<file path="src/rtl/midi_pkg.sv">
// Shared types and constants for the MIDI note decoder: state encoding,
// status nibbles and the velocity-to-level scaling.
package midi_pkg;

    typedef enum logic [1:0] {
        S_IDLE = 2'd0,
        S_KEY  = 2'd1,
        S_VEL  = 2'd2
    } state_e;

    localparam logic [3:0] MIDI_NOTE_ON  = 4'h9;
    localparam logic [3:0] MIDI_NOTE_OFF = 4'h8;
    localparam logic [7:0] MIDI_RT_MIN   = 8'hF8;

    // Replicating velocity spreads 0..127 across the full 18-bit range (127 -> 0x3FFFF).
    function automatic logic [17:0] vel_to_level(input logic [6:0] vel);
        return {vel, vel, vel[6:3]};
    endfunction

endpackage

</file>
<file path="src/rtl/midi_note_decoder.sv">
// Monophonic MIDI note-on/note-off parser producing envelope strobes, key and level.
// Optional running status is enabled with `define MIDI_RUNNING_STATUS_EN.
//
// state  | meaning
// S_IDLE | waiting for a status byte (or running-status key)
// S_KEY  | note status seen, waiting for key byte
// S_VEL  | key latched, waiting for velocity byte
module midi_note_decoder
    import midi_pkg::*;
#(
    parameter logic [3:0] CHANNEL = 4'd0
) (
    input  logic        clk,
    input  logic        rst_b,
    input  logic        rx_valid,
    input  logic [7:0]  rx_data,
    output logic        rx_ready,
    output logic        note_on,
    output logic        note_off,
    output logic        gate,
    output logic [6:0]  key,
    output logic [17:0] level
);

    state_e      state_q, state_d;
    logic        kind_on_q, kind_on_d;
    logic [6:0]  pend_key_q, pend_key_d;
    logic        rx_ready_q;
    logic        note_on_q, note_on_d;
    logic        note_off_q, note_off_d;
    logic        gate_q, gate_d;
    logic [6:0]  key_q, key_d;
    logic [17:0] level_q, level_d;
    logic        rs_valid;
    logic        byte_acc;
    logic        is_note_status;

`ifdef MIDI_RUNNING_STATUS_EN
    logic rs_valid_q, rs_valid_d;
    assign rs_valid = rs_valid_q;
`else
    assign rs_valid = 1'b0;
`endif

    // Real-time bytes are dropped here so they cannot disturb any state.
    assign byte_acc       = rx_valid && rx_ready_q && (rx_data < MIDI_RT_MIN);
    assign is_note_status = ((rx_data[7:4] == MIDI_NOTE_ON) || (rx_data[7:4] == MIDI_NOTE_OFF))
                            && (rx_data[3:0] == CHANNEL);

    always_comb begin
        state_d    = state_q;
        kind_on_d  = kind_on_q;
        pend_key_d = pend_key_q;
        note_on_d  = 1'b0;
        note_off_d = 1'b0;
        gate_d     = gate_q;
        key_d      = key_q;
        level_d    = level_q;
`ifdef MIDI_RUNNING_STATUS_EN
        rs_valid_d = rs_valid_q;
`endif
        if (byte_acc) begin
            if (rx_data[7]) begin
                if (is_note_status) begin
                    state_d   = S_KEY;
                    kind_on_d = (rx_data[7:4] == MIDI_NOTE_ON);
`ifdef MIDI_RUNNING_STATUS_EN
                    rs_valid_d = 1'b1;
`endif
                end else begin
                    state_d = S_IDLE;
`ifdef MIDI_RUNNING_STATUS_EN
                    rs_valid_d = 1'b0;
`endif
                end
            end else begin
                unique case (state_q)
                    S_IDLE: begin
                        if (rs_valid) begin
                            pend_key_d = rx_data[6:0];
                            state_d    = S_VEL;
                        end
                    end
                    S_KEY: begin
                        pend_key_d = rx_data[6:0];
                        state_d    = S_VEL;
                    end
                    S_VEL: begin
                        state_d = S_IDLE;
                        if (kind_on_q && (rx_data[6:0] != 7'd0)) begin
                            note_on_d = 1'b1;
                            gate_d    = 1'b1;
                            key_d     = pend_key_q;
                            level_d   = vel_to_level(rx_data[6:0]);
                        end else if (gate_q && (pend_key_q == key_q)) begin
                            note_off_d = 1'b1;
                            gate_d     = 1'b0;
                        end
                    end
                    default: state_d = S_IDLE;
                endcase
            end
        end
    end

    always_ff @(posedge clk or negedge rst_b) begin
        if (!rst_b) begin
            state_q    <= S_IDLE;
            kind_on_q  <= 1'b0;
            pend_key_q <= 7'd0;
            rx_ready_q <= 1'b0;
            note_on_q  <= 1'b0;
            note_off_q <= 1'b0;
            gate_q     <= 1'b0;
            key_q      <= 7'd0;
            level_q    <= 18'd0;
        end else begin
            state_q    <= state_d;
            kind_on_q  <= kind_on_d;
            pend_key_q <= pend_key_d;
            rx_ready_q <= 1'b1;
            note_on_q  <= note_on_d;
            note_off_q <= note_off_d;
            gate_q     <= gate_d;
            key_q      <= key_d;
            level_q    <= level_d;
        end
    end

`ifdef MIDI_RUNNING_STATUS_EN
    always_ff @(posedge clk or negedge rst_b) begin
        if (!rst_b) begin
            rs_valid_q <= 1'b0;
        end else begin
            rs_valid_q <= rs_valid_d;
        end
    end
`endif

    assign rx_ready = rx_ready_q;
    assign note_on  = note_on_q;
    assign note_off = note_off_q;
    assign gate     = gate_q;
    assign key      = key_q;
    assign level    = level_q;

endmodule

</file>
<file path="config.mk">
export PLATFORM = asap7
export DESIGN_NAME = midi_note_decoder
export DESIGN_NICKNAME = d
export VERILOG_FILES = /design/src/rtl/midi_pkg.sv /design/src/rtl/midi_note_decoder.sv
export SDC_FILE = /design/constraint.sdc
export NUM_CORES = 1
export LEC_CHECK = 0
export BUFFER_PORTS_ARGS = -buffer_cell BUFx4_ASAP7_75t_R
export CAP_MARGIN = 20
export CORE_UTILIZATION = 53
export CORNER = BC
export DETAILED_ROUTE_END_ITERATION = 12
export PLACE_DENSITY = 0.77
export SLEW_MARGIN = 20
export SYNTH_ARGS = -nofsm -noshare
export SYNTH_HDL_FRONTEND = slang
export SYNTH_SLANG_ARGS = --single-unit
</file>
<file path="constraint.sdc">
# times in ps, capacitances in fF
create_clock -name clk -period 205 [get_ports clk]
set_input_delay 41 -clock clk [delete_from_list [all_inputs] [get_ports clk]]
set_output_delay 41 -clock clk [all_outputs]
set_load 0.5 [all_outputs]
</file>
==> results of run 1 <==
-- per-stage QoR --
stage          cells  worst slack (ps)  power [W]
6_report         241             24.06  0.0003132
2_1_floorplan    168             42.03  0.0002100
3_5_place_dp     238             20.41  0.0002395
5_1_grt          241             22.13  0.0003223
4_1_cts          241             27.24  0.0003140
3_3_place_gp     238             21.81  0.0002385
-- Yosys cell counts --
master	number
BUFx2	13
OR4x1	3
XNOR2x2	6
DFFASRHQNx1	28
TIEHIx1	1
NAND2x2	1
AND4x1	2
BUFx12f	1
OR3x1	2
AO21x2	1
BUFx6f	1
AND5x1	1
INVx1	26
INVx2	1
OR5x1	1
AND5x2	1
OAI21x1	2
AND3x1	13
AOI21x1	6
OA211x2	1
NAND2x1	6
NOR2x1	2
AND2x2	1
AO21x1	10
OA21x2	10
-- kinds of logic (layout without fill, tap and decap cells) --
family | after synthesis | in the layout | synth area share [%]
buffers and inverters | 42 | 71 | 12.45
and+or+nand+nor | 33 | 33 | 16.00
AOI/OAI and AO/OA | 30 | 30 | 14.86
DFF | 28 | 28 | 51.78
xor gates and xnor gates | 6 | 6 | 4.694
other | 1 | 29 | 0.2134
-- worst max-delay path: stages (launching register included) --
cell and delay, ps:
DFFASRHQNx1 55, INVx2 11, AND5x2 46, AND4x1 34, OA21x2 18
-- cell type report --
type | count | share of cell area, %
tap | 44 | 4.930
tie | 29 | 4.874
multi-input combinational | 69 | 28.01
sequential | 28 | 40.78
timing repair buffer | 41 | 15.97
clock buffer | 3 | 0.8403
inverter | 27 | 4.594
-- metal layers --
layer	routed length (um)	global-route usage [%]
M6	0	0
M7	0	0
M2	130	15.53
M4	40	2.887
M5	15	2.513
M3	188	15.35
-- worst max path at each step --
stage,end,slack [ps],cells after the start
4_1_cts,note_off,27,4
3_3_place_gp,key[0],22,5
3_5_place_dp,level[16],20,5
6_report,note_off,24,4
2_1_floorplan,key[0],42,5
5_1_grt,note_off,22,4
-- power by group through the flow --
stage / combinational (W) / clock, W / sequential (W)
global placement: 0.0000666 / 0 / 0.000172
floorplan: 0.0000387 / 0 / 0.000171
finish: 0.0000673 / 0.0000786 / 0.000167
detailed placement: 0.0000673 / 0 / 0.000172
global route: 0.0000707 / 0.0000838 / 0.000168
CTS: 0.0000675 / 0.0000792 / 0.000167
-- state kept, by name, indices dropped and copies added, names as in the netlist --
register / flops
pend_key_q: 7
key: 7
state_q: 2
note_on: 1
note_off: 1
gate: 1
level: 7
rx_ready: 1
kind_on_q: 1
==> flow_summary_export.csv, run 1 <==
group,metric,value,unit
cts,cts_buffers,3,
flow_run,max-cap-violations,0,
finish,final_common_cell,"BUFx4",
detailed_routing,wl_per_cell,1.556,um
power_and_ir_drop,clkPwrFrac,25.1,%
global_route,grt_pass1_vias,1341,
power_and_ir_drop,combPwrFrac,21.5,%
floorplan,fp-row-count,22,
power_and_ir_drop,internal_power,0.0002185,W
finish,areaGrowthSynthToFinish,26.96,%
timing,timing.hold.ws,4.310,ps
finish,drive_above_1_share,33.50,%
cts,cts_hold_buf,0,
timing,worst_pin_slew,69.88,ps
power_and_ir_drop,vdd_ir_drop_max,3.625,mV
cts,worstSkewPairLatency,38,ps
worst_setup_path,cp_max_fo,16,
worst_setup_path,r2r_start,"rx_ready",
floorplan,dieArea,67.55,um^2
placement,place_congestion,0.4820,
timing,setup_viol,0,
floorplan,initial_utilization,56.06,%
detailed_routing,wl,375,um
floorplan,die-height,8.219,um
finish,nFillCells,219,
worst_setup_path,critPathLaunch,"rx_ready",
synth,synthCells,140,
power_and_ir_drop,seqPwrFrac,53.4,%
timing,hold_viol,0,
timing,relSlewSlack,78.16,%
finish,finish.utilization,71.17,%
synth,yosysWarnings,1,
timing,drv_slew,0,
global_route,grt_use_total,7.394,%
cts,h-tree-depth,1,
cts,cts_post_setup_buffers_inserted,0,
finish,stdcell_area,26.03,um^2
timing,fin_crit_sh,88.27,%
detailed_routing,drc,0,
power_and_ir_drop,power_density,12030,mW/mm^2
synth,syn_area,20.50,um^2
global_route,grt_start_max_net_pins,29,
timing,grt_setup_unrepaired,"no",
timing,fmax,5527,MHz
finish,seqCellArea,10.61,um^2
global_route,grt_pass1_wl,630,um
floorplan,design.core.area,36.57,um^2
worst_hold_path,hp-class,"input port to async pin",
timing,period_needed,180.9,ps
synth,yosysTopAreaCell,"DFFASRHQNx1",
worst_setup_path,rrSetupSlack,24,ps
worst_setup_path,critPathKind,"flip-flop to flip-flop",
power_and_ir_drop,leakagePower,15.14,nW
cts,cts_num_sinks,28,
worst_setup_path,cp-start-kind,"flip-flop",
synth,synthTopCellsByArea,"DFFASRHQNx1 (52%), AND3x1 (5.5%), INVx1 (5.5%)",
finish,diodes,0,
worst_setup_path,critPathRequiredTime,230,ps
cts,cts.clk_slew.worst_paths,33,ps
cts,cts_tree,"built",
run_status,outcome,"finished clean",
detailed_routing,dr.pass1.iters,2,
worst_setup_path,rr_worst_depth,4,
cts,root_buffer,"BUFx2",
floorplan,num_io_pins,40,
finish,fin_nets,210,
synth,seq_area_frac_synth,51.78,%
placement,hpwl,299.2,um
worst_setup_path,critPathCaptureType,"flip-flop",
synth,yosysTopAreaCellShare,51.78,%
worst_setup_path,reg2reg_to,"note_off",
worst_setup_path,critPathArrivalTime,206,ps
synth,ys_ff_latch,28,
floorplan,dieWidth,8.219,um
detailed_routing,drt-initial-drc-count,26,
timing,fin_skew,3.886,ps
synth,ys_types,25,
placement,port_buffers,39,
timing,finalSetupTns,0,ps
cts,clk_path_buf_depth,2,
detailed_routing,num_vias,1373,
detailed_routing,ant_nets,0,
power_and_ir_drop,p_sw,0.00009467,W
placement,placed_cell_area,25.81,um^2
global_route,overflow,0,
detailed_routing,vias_per_cell,5.697,
cts,cts_repair_resize_count,0,
power_and_ir_drop,power_switching_share,30.23,%
synth,synth_area_per_cell,0.1464,um^2
finish,multiInputGateArea,7.290,um^2
finish,layout_common_cells,"BUFx4 (39), TIEHIx1 (29), DFFASRHQNx1 (28)",
Power figures use the tool's default switching activity.
==> inputs of run 2 (changes only) <==
- SETUP_SLACK_MARGIN: default -> 30.0
==> run 2 against run 1 <==
Register-to-register slack gained 13 ps; non-clock buffer count grew 3; critical path depth shrank 1; clock-buffer cell count is the same; sequential share of layout area shrank 0.41 points; global-route usage is the same; sequential cell count is the same; fmax grew 7.7%; first-iteration DRC count grew 3.8%; hold slack gained 0.66 ps.
==> flow_summary_export.csv, run 2 (synthesis results as in run 1) <==
group,metric,value,unit
worst_setup_path,cp-start-kind,"flip-flop",
placement,place_congestion,0.4820,
timing,period_needed,168.0,ps
finish,fin_nets,213,
detailed_routing,drc,0,
detailed_routing,m2Wirelength,129,um
worst_setup_path,critPathRequiredTime,230,ps
detailed_routing,wl,379,um
placement,hpwl,299.2,um
floorplan,fp-row-count,22,
worst_setup_path,r2r_start,"rx_ready",
floorplan,num_io_pins,40,
finish,finish.utilization,71.89,%
power_and_ir_drop,totalPowerFinal,0.0003130,W
timing,timing.hold.ws,4.971,ps
run_status,outcome,"finished clean",
global_route,grt_start_max_net_pins,29,
timing,worst_pin_slew,69.85,ps
cts,cts.clk_slew.worst_paths,32,ps
cts,clk_path_buf_depth,2,
detailed_routing,top_layer,"M5",
worst_hold_path,hp-class,"input port to async pin",
flow_run,max-cap-violations,0,
cts,h-tree-depth,1,
timing,fin_skew,3.776,ps
worst_setup_path,critPathLaunch,"rx_ready",
cts,cts_tree,"built",
floorplan,design.core.area,36.57,um^2
cts,worstSkewPairLatency,38,ps
floorplan,die-height,8.219,um
power_and_ir_drop,vdd_ir_drop_max,3.623,mV
timing,fin_ws,37.05,ps
timing,relSlewSlack,78.17,%
finish,final_common_cell,"BUFx4",
finish,drive_above_1_share,34.50,%
placement,dp_slack,20.41,ps
detailed_routing,wl_m4,39,um
worst_setup_path,rrSetupSlack,37,ps
timing,finalSetupTns,0,ps
detailed_routing,drt-initial-drc-count,27,
floorplan,dieArea,67.55,um^2
detailed_routing,dr.pass1.iters,2,
worst_setup_path,critPathKind,"flip-flop to flip-flop",
timing,fin_crit_sh,81.93,%
worst_setup_path,crit_path_top_delay_cell,"OR5x1",
detailed_routing,wl_m3,194,um
global_route,overflow,0,
finish,nFillCells,218,
worst_setup_path,crit_chain,"OR5x1 > INVx1 > AO21x1",
cts,cts_repair_resize_count,0,
cts,cts_num_sinks,28,
detailed_routing,num_vias,1392,
worst_setup_path,cp_max_fo,11,
timing,grt_setup_unrepaired,"no",
floorplan,initial_utilization,56.06,%
finish,diodes,0,
cts,cts_hold_buf,0,
worst_setup_path,critPathMaxStageDelay,63,ps
worst_setup_path,critPathCaptureType,"flip-flop",
global_route,grt_use_total,7.394,%
global_route,grt_pass1_vias,1341,
floorplan,dieWidth,8.219,um
worst_setup_path,rr_worst_depth,3,
timing,fmax,5954,MHz
finish,areaGrowthSynthToFinish,28.24,%
power_and_ir_drop,power_density,11910,mW/mm^2
detailed_routing,wl_per_cell,1.553,um
cts,cts_buffers,3,
cts,root_buffer,"BUFx2",
detailed_routing,ant_nets,0,
timing,drv_slew,0,
timing,hold_viol,0,
global_route,grt_pass1_wl,630,um
detailed_routing,vias_per_cell,5.705,
placement,port_buffers,39,
worst_setup_path,reg2reg_to,"pend_key_q[0]",
timing,setup_viol,0,
finish,layout_common_cells,"BUFx4 (39), TIEHIx1 (29), DFFASRHQNx1 (28)",
worst_setup_path,critPathArrivalTime,193,ps
power_and_ir_drop,leakagePower,15.47,nW
==> run 2: what timing repair did <==
action                     CTS  global route
setup buffers                0             3
setup endpoints to repair    2             5
pin swaps                    1             1
cloned                       0             0
==> run 2: report_power, final <==
group	internal (W)	total (W)	switching, W
registers	0.000161	0.000167	0.00000630
clock network	0.0000202	0.0000782	0.0000580
logic	0.0000373	0.0000674	0.0000301
total	0.000219	0.000313	0.0000944
==> run 2: worst max-delay path by stage <==
stage	to	cells past startpoint
floorplan	key[0]	5
global placement	key[0]	5
detailed placement	level[16]	5
CTS	note_off	4
global route	pend_key_q[0]	3
finish	pend_key_q[0]	3
==> run 2: through the flow <==
| step | cells | instance area (um^2) |
|---|---|---|
| 4_1_cts | 241 | 26.03 |
| 3_3_place_gp | 238 | 25.81 |
| 2_1_floorplan | 168 | 21.72 |
| 5_1_grt | 244 | 26.29 |
| 3_5_place_dp | 238 | 25.81 |
| 6_report | 244 | 26.29 |
==> run 2: worst max-delay path: cells and delay by family (launching register included) <==
family,cells,cell delay [ps]
compound gates,1,17
buf+inv,1,20
flops,1,55
simple gates,1,63
==> run 2: final cells by class <==
class | instances | area (um^2) | area share, %
sequential | 28 | 10.61 | 40.38
tie | 29 | 1.268 | 4.825
clock buffer | 3 | 0.2187 | 0.8319
inverter | 27 | 1.196 | 4.548
tap | 44 | 1.283 | 4.881
timing repair buffer | 44 | 4.418 | 16.81
multi-input combinational | 69 | 7.290 | 27.73
==> run 2: metal layers <==
layer / track usage, % / up-vias
M1: - / 533
M2: 15.53 / 744
M3: 15.35 / 90
M4: 2.887 / 25
M5: 2.513 / 0
M6: 0 / 0
M7: 0 / -
==> inputs of run 3 (changes only) <==
- clock period: 205 -> 170 ps (I/O delays scaled with it)
==> run 3 against run 2 <==
Clock-buffer cell count increased by 1; global-route usage up 1.2 points; clock skew fell by 0.49 ps; fmax increased by 5.1%; worst setup slack got worse by 27 ps; sequential cell count is the same; clock power rose by 59%; largest cell class unchanged; wire length rose by 20%; via count is 15% higher; first-iteration DRC count fell by 48%.
==> flow_summary_export.csv, run 3 (synthesis results as in run 1) <==
group,metric,value,unit
cts,cts_tree,"built",
worst_setup_path,critPathCaptureType,"flip-flop",
run_status,outcome,"finished clean",
floorplan,design.core.area,36.57,um^2
timing,fmax,6257,MHz
worst_setup_path,critPathKind,"flip-flop to flip-flop",
floorplan,fp-row-count,22,
detailed_routing,num_vias,1600,
timing,grt_setup_unrepaired,"yes",
placement,place_congestion,0.5057,
global_route,grt_pass1_wl,732,um
placement,hpwl,321.8,um
cts,root_buffer,"BUFx2",
power_and_ir_drop,power_density,14150,mW/mm^2
timing,setup_viol,0,
timing,timing.hold.ws,11.80,ps
cts,cts_buffers,3,
worst_setup_path,cp-start-kind,"flip-flop",
detailed_routing,wl_m4,46,um
cts,h-tree-depth,1,
floorplan,dieArea,67.55,um^2
finish,drive_above_1_share,48.28,%
worst_setup_path,rrSetupSlack,10,ps
power_and_ir_drop,seqPwrFrac,46.4,%
floorplan,initial_utilization,56.06,%
finish,fin_cells,276,
detailed_routing,dr.pass1.iters,2,
placement,dp_slack,1.820,ps
timing,fin_ws,10.18,ps
cts,worstSkewPairLatency,37,ps
detailed_routing,drc,0,
power_and_ir_drop,vdd_ir_drop_max,5.585,mV
finish,layout_common_cells,"BUFx3 (29), TIEHIx1 (29), DFFASRHQNx1 (28)",
detailed_routing,m2Wirelength,140,um
global_route,grt_use_total,8.551,%
placement,dp_cells,246,
timing,hold_viol,0,
power_and_ir_drop,leakagePower,21.73,nW
global_route,grt_pass1_vias,1526,
placement,port_buffers,39,
detailed_routing,ant_nets,0,
timing,fin_crit_sh,94.01,%
timing,period_needed,159.8,ps
cts,clk_path_buf_depth,2,
floorplan,dieWidth,8.219,um
worst_setup_path,critPathRequiredTime,196,ps
detailed_routing,drt-initial-drc-count,14,
finish,diodes,0,
finish,fin_nets,244,
timing,worst_pin_slew,50.41,ps
timing,finalSetupTns,0,ps
power_and_ir_drop,internal_power,0.0003095,W
worst_setup_path,cp_max_fo,7,
power_and_ir_drop,clkPwrFrac,28.5,%
worst_hold_path,hp-class,"input port to flip-flop",
detailed_routing,wl_m3,251,um
power_and_ir_drop,p_sw,0.0001250,W
detailed_routing,vias_per_cell,5.797,
flow_run,max-cap-violations,0,
placement,placed_cell_area,26.62,um^2
global_route,grt_start_max_net_pins,29,
detailed_routing,wl,453,um
finish,areaGrowthSynthToFinish,49.86,%
floorplan,num_io_pins,40,
timing,relSlewSlack,84.25,%
detailed_routing,wl_per_cell,1.641,um
timing,fin_skew,3.282,ps
timing,drv_slew,0,
finish,stdcell_area,30.72,um^2
power_and_ir_drop,combPwrFrac,25.1,%
worst_setup_path,critPathArrivalTime,186,ps
power_and_ir_drop,power_switching_share,28.77,%
floorplan,die-height,8.219,um
cts,cts_num_sinks,28,
global_route,overflow,0,
cts,cts.clk_slew.worst_paths,34,ps
run 3: changes by cell type in the layout (fill, tap and decap cells not counted), moves of 9 or more:
cell,previous run,this run
BUFx4,39,10
BUFx4f,0,10
INVx2,1,10
BUFx3,5,29
BUFx6f,0,25
INVx1,26,16
run 3: through the flow:
step	total power, W	utilization, %
final	0.0004346	84.01
after global placement	0.0002910	72.81
after CTS	0.0004308	82.50
after global routing	0.0004473	84.01
after floorplan	0.0002532	-
after detailed placement	0.0002926	72.81
run 3: power groups by stage:
stage,combinational (W),sequential (W),clock [W]
after floorplan,0.0000467,0.000207,0
after detailed placement,0.0000849,0.000208,0
after CTS,0.000106,0.000202,0.000123
after global routing,0.000113,0.000202,0.000132
final,0.000109,0.000202,0.000124
after global placement,0.0000837,0.000207,0
run 3: layout make-up:
class	instances	area, um^2
clock buffers	4	0.3937
inverters	27	1.356
well taps	44	1.283
tie cells	29	1.268
flip-flops and latches	28	10.61
multi-input cells	69	7.363
repair buffers	75	8.442
fillers	144	5.847
run 3: critical path, stage by stage, from the launching register on:
cell and delay, ps:
DFFASRHQNx1 52, BUFx3 18, OR5x1 32, BUFx6f 20, NAND2x1 8, OA21x2 17
run 3: final timing paths:
check	startpoint	to	cells after the start
worst max-delay path	rx_ready	pend_key_q[5]	5
worst min-delay path	rx_data[0]	pend_key_q[0]	2
worst max register to register	rx_ready	pend_key_q[5]	5
worst min register to register	kind_on_q	kind_on_q	1
max in group asynchronous	rst_b	pend_key_q[5]	2
min in group asynchronous	rst_b	key[2]	2
run 3: timing repair:
action	4_1_cts	5_1_grt
setup buffers	20	4
pin swaps	16	8
gates cloned	1	0
endpoints found under the hold margin	0	5
hold buffers	0	1
endpoints found under the setup margin	53	55
gates resized for setup	62	6
run 3: metal layers:
layer	global-route usage, %	vias to the layer above	share of wire [%]
M3	19.49	116	55
M1	-	596	-
M4	2.580	20	10
M7	0	-	0
M2	17.16	868	31
M5	2.255	0	3.3
M6	0	0	0
